### src/rtl/sevenseg_mux_display.sv
// Time-multiplexed seven-segment driver: scans a frame snapshot digit by digit,
// with per-digit enable, decimal point and leading-zero suppression.
module sevenseg_mux_display #(
  parameter int NUM_DIGITS  = 4,
  parameter int REFRESH_DIV = 100000
) (
  input  logic                    Clk,
  input  logic                    Reset,
  input  logic [4*NUM_DIGITS-1:0] HexVals,
  input  logic [NUM_DIGITS-1:0]   DigitEn,
  input  logic [NUM_DIGITS-1:0]   DpIn,
  input  logic                    LzEnable,
  output logic [0:6]              Seg,
  output logic                    Dp,
  output logic [NUM_DIGITS-1:0]   An,
  output logic                    FrameStart
);

  localparam int PW    = $clog2(REFRESH_DIV);
  localparam int IDX_W = (NUM_DIGITS > 1) ? $clog2(NUM_DIGITS) : 1;

  function automatic logic [0:6] hex_to_seg(input logic [3:0] h);
    case (h)
      4'h0: hex_to_seg = 7'b0000001;
      4'h1: hex_to_seg = 7'b1001111;
      4'h2: hex_to_seg = 7'b0010010;
      4'h3: hex_to_seg = 7'b0000110;
      4'h4: hex_to_seg = 7'b1001100;
      4'h5: hex_to_seg = 7'b0100100;
      4'h6: hex_to_seg = 7'b0100000;
      4'h7: hex_to_seg = 7'b0001111;
      4'h8: hex_to_seg = 7'b0000000;
      4'h9: hex_to_seg = 7'b0000100;
      4'hA: hex_to_seg = 7'b0001000;
      4'hB: hex_to_seg = 7'b1100000;
      4'hC: hex_to_seg = 7'b0110001;
      4'hD: hex_to_seg = 7'b1000010;
      4'hE: hex_to_seg = 7'b0110000;
      default: hex_to_seg = 7'b0111000;
    endcase
  endfunction

  logic [PW-1:0]           presc_q, presc_d;
  logic [IDX_W-1:0]        idx_q, idx_d;
  logic [4*NUM_DIGITS-1:0] hex_q;
  // Enables are held inverted so the all-zero reset snapshot shows every digit.
  logic [NUM_DIGITS-1:0]   dis_q;
  logic [NUM_DIGITS-1:0]   dpi_q;
  logic                    lz_q;
  logic [NUM_DIGITS-1:0]   an_q, an_d;
  logic [0:6]              seg_q, seg_d;
  logic                    dp_q, dp_d;
  logic                    fs_q;

  logic                    tc, last, snap;
  logic                    allz;
  logic [NUM_DIGITS-1:0]   supp, sel;
  logic [3:0]              cur_hex;
  logic                    cur_dis, cur_dp, cur_supp;

  always_comb begin
    tc      = (presc_q == PW'(REFRESH_DIV - 1));
    last    = (idx_q == IDX_W'(NUM_DIGITS - 1));
    snap    = tc && last;
    presc_d = tc ? '0 : presc_q + PW'(1);
    idx_d   = idx_q;
    if (tc) idx_d = last ? '0 : idx_q + IDX_W'(1);
  end

  // Suppression walks down from the top digit; digit 0 is never blanked.
  always_comb begin
    allz     = 1'b1;
    supp     = '0;
    sel      = '0;
    cur_hex  = 4'h0;
    cur_dis  = 1'b0;
    cur_dp   = 1'b0;
    cur_supp = 1'b0;
    for (int i = NUM_DIGITS - 1; i >= 0; i--) begin
      allz = allz && (hex_q[4*i +: 4] == 4'h0);
      if (i > 0) supp[i] = lz_q && allz;
      if (idx_q == IDX_W'(i)) begin
        sel[i]   = 1'b1;
        cur_hex  = hex_q[4*i +: 4];
        cur_dis  = dis_q[i];
        cur_dp   = dpi_q[i];
        cur_supp = supp[i];
      end
    end
  end

  always_comb begin
    an_d  = '1;
    seg_d = 7'b1111111;
    dp_d  = 1'b1;
    if (!cur_dis) begin
      if (cur_supp) begin
        if (cur_dp) begin
          an_d = ~sel;
          dp_d = 1'b0;
        end
      end else begin
        an_d  = ~sel;
        seg_d = hex_to_seg(cur_hex);
        dp_d  = ~cur_dp;
      end
    end
  end

  always_ff @(posedge Clk or posedge Reset) begin
    if (Reset) begin
      presc_q <= '0;
      idx_q   <= '0;
      hex_q   <= '0;
      dis_q   <= '0;
      dpi_q   <= '0;
      lz_q    <= 1'b0;
      an_q    <= '1;
      seg_q   <= 7'b1111111;
      dp_q    <= 1'b1;
      fs_q    <= 1'b0;
    end else begin
      presc_q <= presc_d;
      idx_q   <= idx_d;
      if (snap) begin
        hex_q <= HexVals;
        dis_q <= ~DigitEn;
        dpi_q <= DpIn;
        lz_q  <= LzEnable;
      end
      an_q  <= an_d;
      seg_q <= seg_d;
      dp_q  <= dp_d;
      fs_q  <= snap;
    end
  end

  assign An         = an_q;
  assign Seg        = seg_q;
  assign Dp         = dp_q;
  assign FrameStart = fs_q;

endmodule

### config.mk
export PLATFORM = asap7
export DESIGN_NAME = sevenseg_mux_display
export DESIGN_NICKNAME = d
export VERILOG_FILES = /design/src/rtl/sevenseg_mux_display.sv
export SDC_FILE = /design/constraint.sdc
export NUM_CORES = 1
export LEC_CHECK = 0
export BUFFER_PORTS_ARGS = -buffer_cell BUFx2_ASAP7_75t_R
export CORE_AREA = 1 1 10 10.2
export CORNER = BC
export CTS_CLUSTER_DIAMETER = 50
export CTS_CLUSTER_SIZE = 12
export DETAILED_ROUTE_END_ITERATION = 8
export DIE_AREA = 0 0 11 11.2
export PLACE_DENSITY = 0.83
export SYNTH_ARGS = -nofsm -noshare
export SYNTH_HDL_FRONTEND = slang
export SYNTH_SLANG_ARGS = --single-unit
### constraint.sdc
# times in ps, capacitances in fF
create_clock -name Clk -period 538 [get_ports Clk]
set_clock_uncertainty 10 [all_clocks]
set_input_delay 26.9 -clock Clk [delete_from_list [all_inputs] [get_ports Clk]]
set_output_delay 26.9 -clock Clk [all_outputs]
set_load 3 [all_outputs]
=== Word-level counts from Yosys, hierarchy flattened ===
Memories as Yosys holds them, arrays and structs flattened.
Index checks and enable logic that the tools add are counted.

* Register bits: 57
* Bits in latches: 0
* Memory bits (writable): 0
* ROM bits: 112
* Input bits: 27
* Output and inout bits: 13
* Word-level logic and storage cells: 60
* Memories: 1

{| class="wikitable"
|+ Memories
! name !! words !! width !! read ports !! clocked after Yosys merged registers in !! wr ports !! RTL line !! text
|-
| (name not given) || 16 || 7 || 1 || 0 || 0 || 23 || <nowiki>case (h)</nowiki>
|}

* Add/subtract/negate cells: 2
* $mul: 0
* Div/mod/pow operators: 0
* $lt $le $gt $ge: 0
* Equality and inequality tests: 4
* Shifts and indexed selects: 0
* Muxes and demuxes: 30
* Bitwise gates (word level): 3
* Reductions and logical operators: 10

{| class="wikitable"
|+ Operator list
! cell !! count
|-
| 4-bit 2-to-1 mux || 7
|-
| 1-bit 2-to-1 mux || 19
|-
| 17-bit by 1-bit adder with 17-bit output (second input constant) || 1
|-
| 17-bit == test (second input constant) || 1
|-
| 17-bit 2-to-1 mux || 1
|-
| 7-bit 2-to-1 mux || 2
|-
| 4-bit zero test || 3
|-
| 4-bit inverter || 2
|-
| 1-bit logical AND || 6
|-
| 2-bit == test (second input constant) || 2
|-
| 2-bit by 1-bit adder with 2-bit output (second input constant) || 1
|-
| 2-bit by 1-bit == test with 1-bit output (second input constant) || 1
|-
| 2-bit zero test || 1
|-
| 2-bit 2-to-1 mux || 1
|-
| 1-bit inverter || 1
|}

=== Logic depth before layout (Yosys ltp) ===
Gate-level depths: netlist of run 1.

* Depth after elaboration: 8
* Depth in mapped cells: 7
* Gate-level depth less buffers: 5

=== Worst setup path after synthesis of run 1 ===
OpenSTA, ideal clock, no wires.

* Path kind: reg2reg
* Start point: reg presc_q[0]
* End point: reg presc_q[15]
* Library setup time: 14.7 ps
* Data arrival time: 216.1 ps
* Required time: 513.3 ps
* Slack: 297.2 ps
* Cell stages (with the launch flop): 6
* Buffers on the path: 0
* Period minus slack after synthesis: 240.8 ps
* Cell sequence: DFFASRHQNx1 -> OR4x1 -> OR5x1 -> OR5x1 -> XOR2x2 -> AND2x2

* Cells in the longest elaborated chain, start to end: 2
* Elaborated cells on any way between the ends: 3
* Those cells by class: add/sub (1); eq/ne (1); mux (1)

{| class="wikitable"
|+ Ends and longest elaborated chain
! what !! RTL line !! text
|-
| from (decl) || 43 || <nowiki>logic [PW-1:0] presc_q, presc_d;</nowiki>
|-
| from (signal assigned) || 123 || <nowiki>presc_q <= presc_d;</nowiki>
|-
| 17-bit by 1-bit adder with 17-bit output or 17-bit == test (tied branches) || 65, 62 ||
|-
| 17-bit 2-to-1 mux * || 65 || <nowiki>presc_d = tc ? '0 : presc_q + PW'(1);</nowiki>
|-
| net presc_d[15] || 43 ||
|}

The timed path passes the listed nets; every way through them passes the cells marked *.
A chain may end at the register's enable or synchronous reset.

=== Worst setup path in the final report of run 1 ===
* Start point: reg idx_q[0]
* End point: reg hex_q[10]

* Cells in the longest elaborated chain, start to end: 2

{| class="wikitable"
|+ Ends and longest elaborated chain
! what !! RTL line !! text
|-
| from (decl) || 44 || <nowiki>logic [IDX_W-1:0] idx_q, idx_d;</nowiki>
|-
| from (signal assigned) || 124 || <nowiki>idx_q <= idx_d;</nowiki>
|-
| 2-bit == test || 63 || <nowiki>last = (idx_q == IDX_W'(NUM_DIGITS - 1));</nowiki>
|-
| 1-bit logical AND || 64 || <nowiki>snap = tc && last;</nowiki>
|-
| to (signal assigned) || 126 || <nowiki>hex_q <= HexVals;</nowiki>
|-
| to (decl) || 45 || <nowiki>logic [4*NUM_DIGITS-1:0] hex_q;</nowiki>
|}

No other way between the ends.

==> metrics.md, run 1 <==
| Metric | Value |
|---|---|
| Initial Utilization | 53.7% |
| Clock sinks | 57 |
| Worst setup SP type | flip-flop |
| CP Launch Point | idx_q[0] |
| Crit path DAT | 356 ps |
| Final-stage net count | 454 |
| Core Rows | 33 |
| Type of the tightest min-delay check | in -> reg |
| Total track usage | 7.83% |
| Die X | 11 um |
| Final worst-path cycle share | 62.2% |
| Core area | 79.9 um2 |
| Via count | 2,978 |
| Post-CTS Setup Repair Bufs | 0 |
| Status | finished, final reports clean |
| H-tree lvl count | 3 |
| Share of layout cells above drive strength 1 | 44.7% |
| Unrepaired setup endpoints after global routing | false |
| VDD IR max | 1260 uV |
| Die Area | 123 um2 |
| Fin cells | 498 |
| Clock Root Buffer | BUFx2 |
| Final Slew Violations | 0 |
| CP Data Required Time | 559 ps |
| Critical Path Fanout Max | 29 |
| Post-synthesis sequential area ratio | 50.4% |
| Hold Buf Count CTS | 54 |
| Post-route ant nets | 0 |
| Mean Syn Cell Area | 0.155 um2 |
| CP endpoint kind | flip-flop |
| Synthesis-to-layout area growth | 28.0% |
| Hold_sp | HexVals[15] |
| M2 WL | 278 um |
| Final Setup Violations | 0 |
| Total iterations of the first detailed-routing run | 6 |
| CTS Buffer Depth | 2 |
| Gpl congestion | 0.542 |
| Final global-route overflow total | 0 |
| DR iter-0 viols | 69 |
| Num CTS Buffers | 9 |
| Final wirelength | 738 um |
| Ranking of synthesized cells by area | DFFASRHQNx1, NAND2x1, OA21x2 |
| Vias/cell | 5.98 |
| Hold Vio Cnt, Final | 0 |
| Worst slew pin tran | 211 ps |
| Ant. Diodes | 0 |
| Post-route minimum period | 335 ps |
| M4 Routed Length | 66 um |
| CTS tree | built |
| WL M3 | 365 um |
| Largest net degree at the start of global routing | 58 |
| Max_slew headroom | 34.0% |
| P per Cell Area | 4400 mW/mm2 |
| Placed Cells | 428 |
| First-pass GRT wire length | 1250 um |
| Yosys cell types | 29 |
| Worst skew pair latency | 44 ps |
| YS warnings | 1 |
| Cts repair resizes | 0 |
| Remaining DRCs | 0 |
| Num ports | 40 |
| Leak | 28.8 nW |
| Number of synthesized register bits | 57 |
| Critical path type | reg -> reg |
| Fmax | 2990 MHz |
| Final HPWL DP | 509 um |
| Synth top area share | 50.4% |
| Synthesized area | 42.9 um2 |
| Mapped Cells | 277 |
| Reg2reg start | idx_q[0] |
| PortBufs | 39 |
| Routed length per instance | 1.48 um |
| Clock transition at path regs | 21 ps |
| Number of global-route vias before repair | 2,883 |
| Setup TNS | 0 ps |
| Max Cap Violations | 0 |
| Die Ht | 11.2 um |
| Yosys top cell by area | DFFASRHQNx1 |
path summary, 6_finish.rpt:
check                              to  slack, ps  cells after the start
setup / recovery            hex_q[10]        203                      5
max in group asynchronous      Seg[0]        422                      2
hold reg to reg            presc_q[0]         30                      0
setup reg to reg            hex_q[10]        203                      5
hold / removal              hex_q[15]          8                      4
min in group asynchronous  presc_q[0]          9                      2
synth_stat cells, drive strengths merged:
library cell,number
AND2,21
AND3,9
AND4,8
AND5,1
AO21,9
AO211,5
AO221,4
AOI21,6
AOI211,2
AOI22,1
BUF,11
DFFASRHQN,57
INV,28
MAJ,1
NAND2,31
NAND3,1
NOR2,4
OA21,25
OA211,7
OAI21,5
OR2,11
OR3,6
OR4,8
OR5,4
TIEHI,1
XNOR2,3
XOR2,8
cells by family after synthesis:
kind of cell,synth area share [%]
adder cells (fa/ha/maj),0.306
buffers and inverters,4.80
other,0.102
flip-flops,50.4
XOR/XNOR,4.12
AND/OR/NAND/NOR,22.3
AO/OA/AOI/OAI,18.0
where the power goes:
part           total (mW)  internal, mW  switching (mW)
Combinational      0.0194       0.00927          0.0101
Sequential          0.102         0.102               0
Clock               0.120        0.0632          0.0564
Total               0.241         0.175          0.0665
registers in the layout, indices dropped and copies added (netlist names):
signal / count
dpi_q: 4
idx_q: 2
FrameStart: 1
lz_q: 1
Dp: 1
Seg: 7
hex_q: 16
presc_q: 17
An: 4
dis_q: 4
placed cells by master, fill, tap and decap left out, drive strengths merged:
cell type and n:
AND2 21, AND3 9, AND4 8, AND5 1, AO21 9, AO211 5
AO221 4, AOI21 6, AOI211 2, AOI22 1, BUF 109, DFFASRHQN 57
INV 29, MAJ 1, NAND2 31, NAND3 1, NOR2 4, OA21 25
OA211 7, OAI21 5, OR2 11, OR3 6, OR4 8, OR5 4
TIEHI 57, XNOR2 3, XOR2 8
worst max-delay path: stages (launching register included):
cell and delay [ps]:
DFFASRHQNx1 93, OR2x2 37, OR5x1 89, BUFx3 51
NAND2x1 15, OA21x2 17
layer usage:
layer	share of wire [%]	vias up	global-route usage, %
M3	49	156	15.7
M7	0	-	0
M2	38	1610	16.9
M5	3.7	0	3.61
M1	-	1188	-
M6	0	0	0
M4	8.9	24	2.37
final cells by class:
cell class	count	area (um2)
clock inverter	1	0.0729
tie	57	2.49
timing repair buffer	94	6.87
inverter	28	1.24
clock buffer	15	1.52
multi-input combinational	180	19.1
fill	405	25.0
sequential	57	21.6
tap	66	1.92
through the flow:
stage          setup slack, ps  area, um2  total power [mW]  util [%]  hold WS [ps]
6_report                   203       54.9             0.241      68.7          8.49
5_1_grt                    189       54.9             0.248      68.7          5.87
4_1_cts                    208       54.9             0.241      68.7          6.85
3_5_place_dp               212       49.3             0.117      61.8          24.8
3_3_place_gp               216       49.3             0.117      61.8          24.5
2_1_floorplan              297       45.3             0.112         -          12.1
No activity file was read; power rests on OpenSTA's default activity.
==> run 2, diff against run 1 <==
- CORE_AREA: 1 1 10 10.2 -> 1 1 10.1 10.3
- DIE_AREA: 0 0 11 11.2 -> 0 0 11.1 11.3
- PLACE_DENSITY: 0.83 -> 0.84
- clock period: 538 -> 280 ps (I/O delays scaled with it)
==> metrics.md, run 2 (synthesis gave the netlist of run 1 again) <==
| Metric | Value |
|---|---|
| Die Area | 125 um2 |
| CTS tree | built |
| Final-stage net count | 492 |
| Biggest register | presc_q |
| Worst skew pair latency | 45 ps |
| Status | finished, final reports clean |
| Vias/cell | 5.91 |
| Worst slew pin tran | 101 ps |
| Core area | 83.3 um2 |
| Final worst-path cycle share | 97.3% |
| Share of layout cells above drive strength 1 | 49.1% |
| Final wirelength | 756 um |
| Hold slack | 6.22 ps |
| Max_slew headroom | 68.5% |
| Largest net degree at the start of global routing | 43 |
| Final global-route overflow total | 0 |
| Max Cap Violations | 0 |
| Fmax | 3670 MHz |
| CP Data Required Time | 301 ps |
| Type of the tightest min-delay check | in -> reg |
| Final HPWL DP | 502 um |
| VDD IR max | 2550 uV |
| Die Ht | 11.3 um |
| PortBufs | 39 |
| M2 WL | 276 um |
| Total track usage | 7.83% |
| Fin worst setup slack | 7.68 ps |
| Post-route minimum period | 272 ps |
| Routed length per instance | 1.41 um |
| Leak | 31.9 nW |
| H-tree lvl count | 3 |
| Unrepaired setup endpoints after global routing | false |
| Core Rows | 34 |
| Post-route ant nets | 0 |
| Fin area | 57.9 um2 |
| Ant. Diodes | 0 |
| Die X | 11.1 um |
| P per Cell Area | 8130 mW/mm2 |
| Leading cell type in the layout, fill and taps excluded | BUFx2 |
| Synthesis-to-layout area growth | 35.1% |
| Num ports | 40 |
| Clock transition at path regs | 23 ps |
| WL M3 | 382 um |
| CP endpoint kind | flip-flop |
| M4 Routed Length | 68 um |
| First-pass GRT wire length | 1280 um |
| Setup TNS | 0 ps |
| DR iter-0 viols | 55 |
| Crit path DAT | 294 ps |
| Max reg flops | 17 |
| Worst slack, placed | 28.8 ps |
| Most frequent cells in the layout | BUFx2, DFFASRHQNx1, TIEHIx1 |
| Final Slew Violations | 0 |
| Critical path type | reg -> reg |
| Hold Vio Cnt, Final | 0 |
| Clock Root Buffer | BUFx2 |
| Worst setup SP type | flip-flop |
| DP Area | 49.9 um2 |
| Clock sinks | 57 |
| Remaining DRCs | 0 |
| Cts repair resizes | 0 |
| Initial Utilization | 51.5% |
| CTS Buffer Depth | 2 |
| Gpl congestion | 0.542 |
| Via count | 3,180 |
| Final Setup Violations | 0 |
| Num CTS Buffers | 9 |
| Number of global-route vias before repair | 2,994 |
| Critical Path Fanout Max | 30 |
| Total iterations of the first detailed-routing run | 3 |
## run 2: timing repair
item / 4_1_cts / 5_1_grt
hold endpoints to repair: 40 / 0
hold buffers: 84 / 0
setup endpoints to repair: 0 / 11
setup buffers: 0 / 3
## run 2: worst max-delay path, stage by stage, from the launching register on
cell and delay, ps:
DFFASRHQNx1 53, OR4x1 39, OR2x2 28, OR5x1 42, BUFx6f 25, NAND2x1 16
OA21x2 17, BUFx2 13
## run 2: worst paths after layout
path | from | endpoint | slack (ps) | depth (start not counted)
hold / removal | DpIn[0] | dpi_q[0] | 6 | 5
min in group asynchronous | Reset | Seg[3] | 10 | 6
setup reg to reg | presc_q[1] | hex_q[9] | 8 | 7
max in group asynchronous | Reset | hex_q[14] | 181 | 7
hold reg to reg | presc_q[0] | presc_q[0] | 40 | 1
setup / recovery | presc_q[1] | hex_q[9] | 8 | 7
## run 2: power breakdown
part | leakage [nW] | internal [mW] | switching, mW
Clock | 1.22 | 0.117 | 0.117
Combinational | 24.4 | 0.0203 | 0.0202
Sequential | 6.26 | 0.196 | 0
## run 2: through the flow
| stage | utilization (%) | cells | power [mW] |
|---|---|---|---|
| floorplan | - | 333 | 0.215 |
| global placement | 59.9 | 435 | 0.225 |
| detailed placement | 59.9 | 435 | 0.225 |
| CTS | 69.2 | 535 | 0.472 |
| global route | 69.5 | 538 | 0.486 |
| finish | 69.5 | 538 | 0.471 |
## run 2: cell type report
cell class | count | area (um2)
Clock buffer | 13 | 1.37
Clock inverter | 3 | 0.248
Fill cell | 407 | 25.4
Inverter | 28 | 1.24
Multi-Input combinational cell | 180 | 19.1
Sequential cell | 57 | 21.6
Tap cell | 68 | 1.98
Tie cell | 57 | 2.49
Timing Repair Buffer | 132 | 9.81
## run 2: layer usage
| layer | share of wire (%) | vias up | track usage [%] |
|---|---|---|---|
| M7 | 0 | - | 0 |
| M6 | 0 | 0 | 0 |
| M5 | 3.8 | 0 | 3.62 |
| M4 | 9.0 | 27 | 2.29 |
| M3 | 51 | 169 | 16.3 |
| M2 | 37 | 1720 | 16.2 |
| M1 | - | 1264 | - |
==> run 3, diff against run 2 <==
- clock period: 280 -> 250 ps (I/O delays scaled with it)
==> metrics.md, run 3 (synthesis gave the netlist of run 1 again) <==
| Metric | Value |
|---|---|
| Switching pwr | 139 uW |
| Cts repair resizes | 0 |
| Final Slew Violations | 0 |
| Critical path type | reg -> reg |
| Clock Root Buffer | BUFx2 |
| M2 WL | 277 um |
| Core area | 83.3 um2 |
| CP endpoint kind | flip-flop |
| Sw Ratio | 28.6% |
| Die X | 11.1 um |
| Final-stage net count | 491 |
| Total iterations of the first detailed-routing run | 4 |
| First-pass GRT wire length | 1330 um |
| Multi-input gate area | 19.1 um2 |
| Leading cell type in the layout, fill and taps excluded | BUFx2 |
| Gpl congestion | 0.534 |
| Clock transition at path regs | 20 ps |
| Clock power frac | 43.8% |
| Vias/cell | 5.94 |
| H-tree lvl count | 3 |
| CP Data Required Time | 270 ps |
| Final Setup Violations | 0 |
| Core Rows | 34 |
| Reg2Reg Depth | 6 |
| WL M3 | 407 um |
| Num CTS Buffers | 9 |
| Final worst-path cycle share | 97.4% |
| Combinational power share | 10.7% |
| Crit path buffers/inverters | 1 |
| Fmax | 4110 MHz |
| FF/Latch Area | 21.6 um2 |
| Cell Chain, Critical Path | OR4x1 -> OR2x2 -> OR5x1 -> BUFx3 -> NAND2x1 -> OA21x2 |
| Setup TNS | 0 ps |
| P per Cell Area | 8450 mW/mm2 |
| Hold Vio Cnt, Final | 0 |
| Min-Delay Endpoint | hex_q[11] |
| Ant. Diodes | 0 |
| Biggest register | presc_q |
| Worst setup SP type | flip-flop |
| Flop pwr share | 45.5% |
| Status | finished, final reports clean |
| Slowest stage delay, CP | 51 ps |
| Slowest stage cell, crit path | DFFASRHQNx1 |
| Leak | 30.9 nW |
| Max reg flops | 17 |
| Total track usage | 8.20% |
| Hold_sp | HexVals[11] |
| Worst slew pin tran | 83.6 ps |
| Reg2reg start | presc_q[2] |
| Initial Utilization | 51.5% |
| PortBufs | 39 |
| Post-CTS Setup Repair Bufs | 0 |
| Final HPWL DP | 521 um |
| Max Cap Violations | 0 |
| Synthesis-to-layout area growth | 33.9% |
| Critical Path Fanout Max | 21 |
| Min-Delay Path Depth | 5 |
| Share of layout cells above drive strength 1 | 48.8% |
| Final wirelength | 784 um |
| M4 Routed Length | 72 um |
| Remaining DRCs | 0 |
| Most frequent cells in the layout | BUFx2, DFFASRHQNx1, TIEHIx1 |
| Layout Utilization | 68.9% |
| VDD IR max | 2340 uV |
| Reg2reg setup slack | 6 ps |
| Crit path DAT | 263 ps |
| CTS tree | built |
| Largest net degree at the start of global routing | 39 |
| Worst skew pair latency | 43 ps |
| Num ports | 40 |
| Routed length per instance | 1.47 um |
| Die Ht | 11.3 um |
| Unrepaired setup endpoints after global routing | true |
| Max_slew headroom | 73.9% |
| Post-route minimum period | 244 ps |
| Fillers | 376 |
| Number of global-route vias before repair | 3,011 |
| Type of the tightest min-delay check | in -> reg |
| Top Family by Delay on Critical Path | simple AND/OR/NAND/NOR gates |
| Via count | 3,180 |
| Internal | 346 uW |
| RR Endpoint | hex_q[2] |
| Clock sinks | 57 |
| Final global-route overflow total | 0 |
| Post-route ant nets | 0 |
| Die Area | 125 um2 |
| DR iter-0 viols | 63 |
| CTS Buffer Depth | 2 |
run 3: changes by cell type in the layout (fill, tap and decap cells not counted), sizes merged:
cell and change:
INV -3
run 3: how the worst max path moves through the flow:
stage / startpoint / slack (ps) / cells after the start / end
floorplan: presc_q[0] / 9 / 5 / presc_q[15]
global placement: presc_q[2] / 17 / 5 / presc_q[15]
detailed placement: presc_q[2] / 13 / 6 / hex_q[5]
CTS: presc_q[2] / 9 / 6 / hex_q[5]
global route: presc_q[2] / -0.2 / 6 / hex_q[5]
finish: presc_q[2] / 6 / 6 / hex_q[2]
run 3: area by class of cell:
| class | count | area share (%) |
|---|---|---|
| well taps | 68 | 3.46 |
| repair buffers | 131 | 16.9 |
| clock buffers | 14 | 2.13 |
| multi-input cells | 180 | 33.4 |
| tie cells | 57 | 4.35 |
| flip-flops and latches | 57 | 37.7 |
| inverters | 28 | 2.16 |
run 3: per-layer routing:
metal	global-route usage (%)	up-vias	share of wire, %
M1	-	1260	-
M2	17.2	1726	35
M3	17.1	170	52
M4	2.58	24	9.2
M5	3.34	0	3.4
M6	0	0	0
M7	0	-	0
run 3: worst register-to-register path, stage delays in order, from the launching register on:
cell and delay, ps:
DFFASRHQNx1 51, OR4x1 39, OR2x2 28, OR5x1 37, BUFx3 29, NAND2x1 20
OA21x2 17
run 3: power groups by stage:
stage               Combinational [mW]  Clock (mW)  Sequential, mW
global route                    0.0549       0.223           0.220
floorplan                       0.0134           0           0.228
global placement                0.0246           0           0.227
CTS                             0.0506       0.211           0.220
finish                          0.0519       0.212           0.220
detailed placement              0.0248           0           0.227
run 3: metrics by stage:
step / instances / power [mW] / cell area (um2) / hold slack (ps) / setup slack [ps]
floorplan: 333 / 0.241 / 45.3 / -2.34 / 9.20
global placement: 438 / 0.252 / 50.1 / 10.0 / 16.8
detailed placement: 438 / 0.252 / 50.1 / 10.2 / 13.0
CTS: 535 / 0.482 / 57.4 / 5.46 / 8.83
global route: 535 / 0.498 / 57.4 / 4.85 / -0.164
finish: 535 / 0.485 / 57.4 / 6.86 / 6.47
run 3: repair_timing:
item / in CTS / in global routing
setup endpoints to repair: 0 / 1
hold buffers: 83 / 0
hold endpoints to repair: 44 / 0
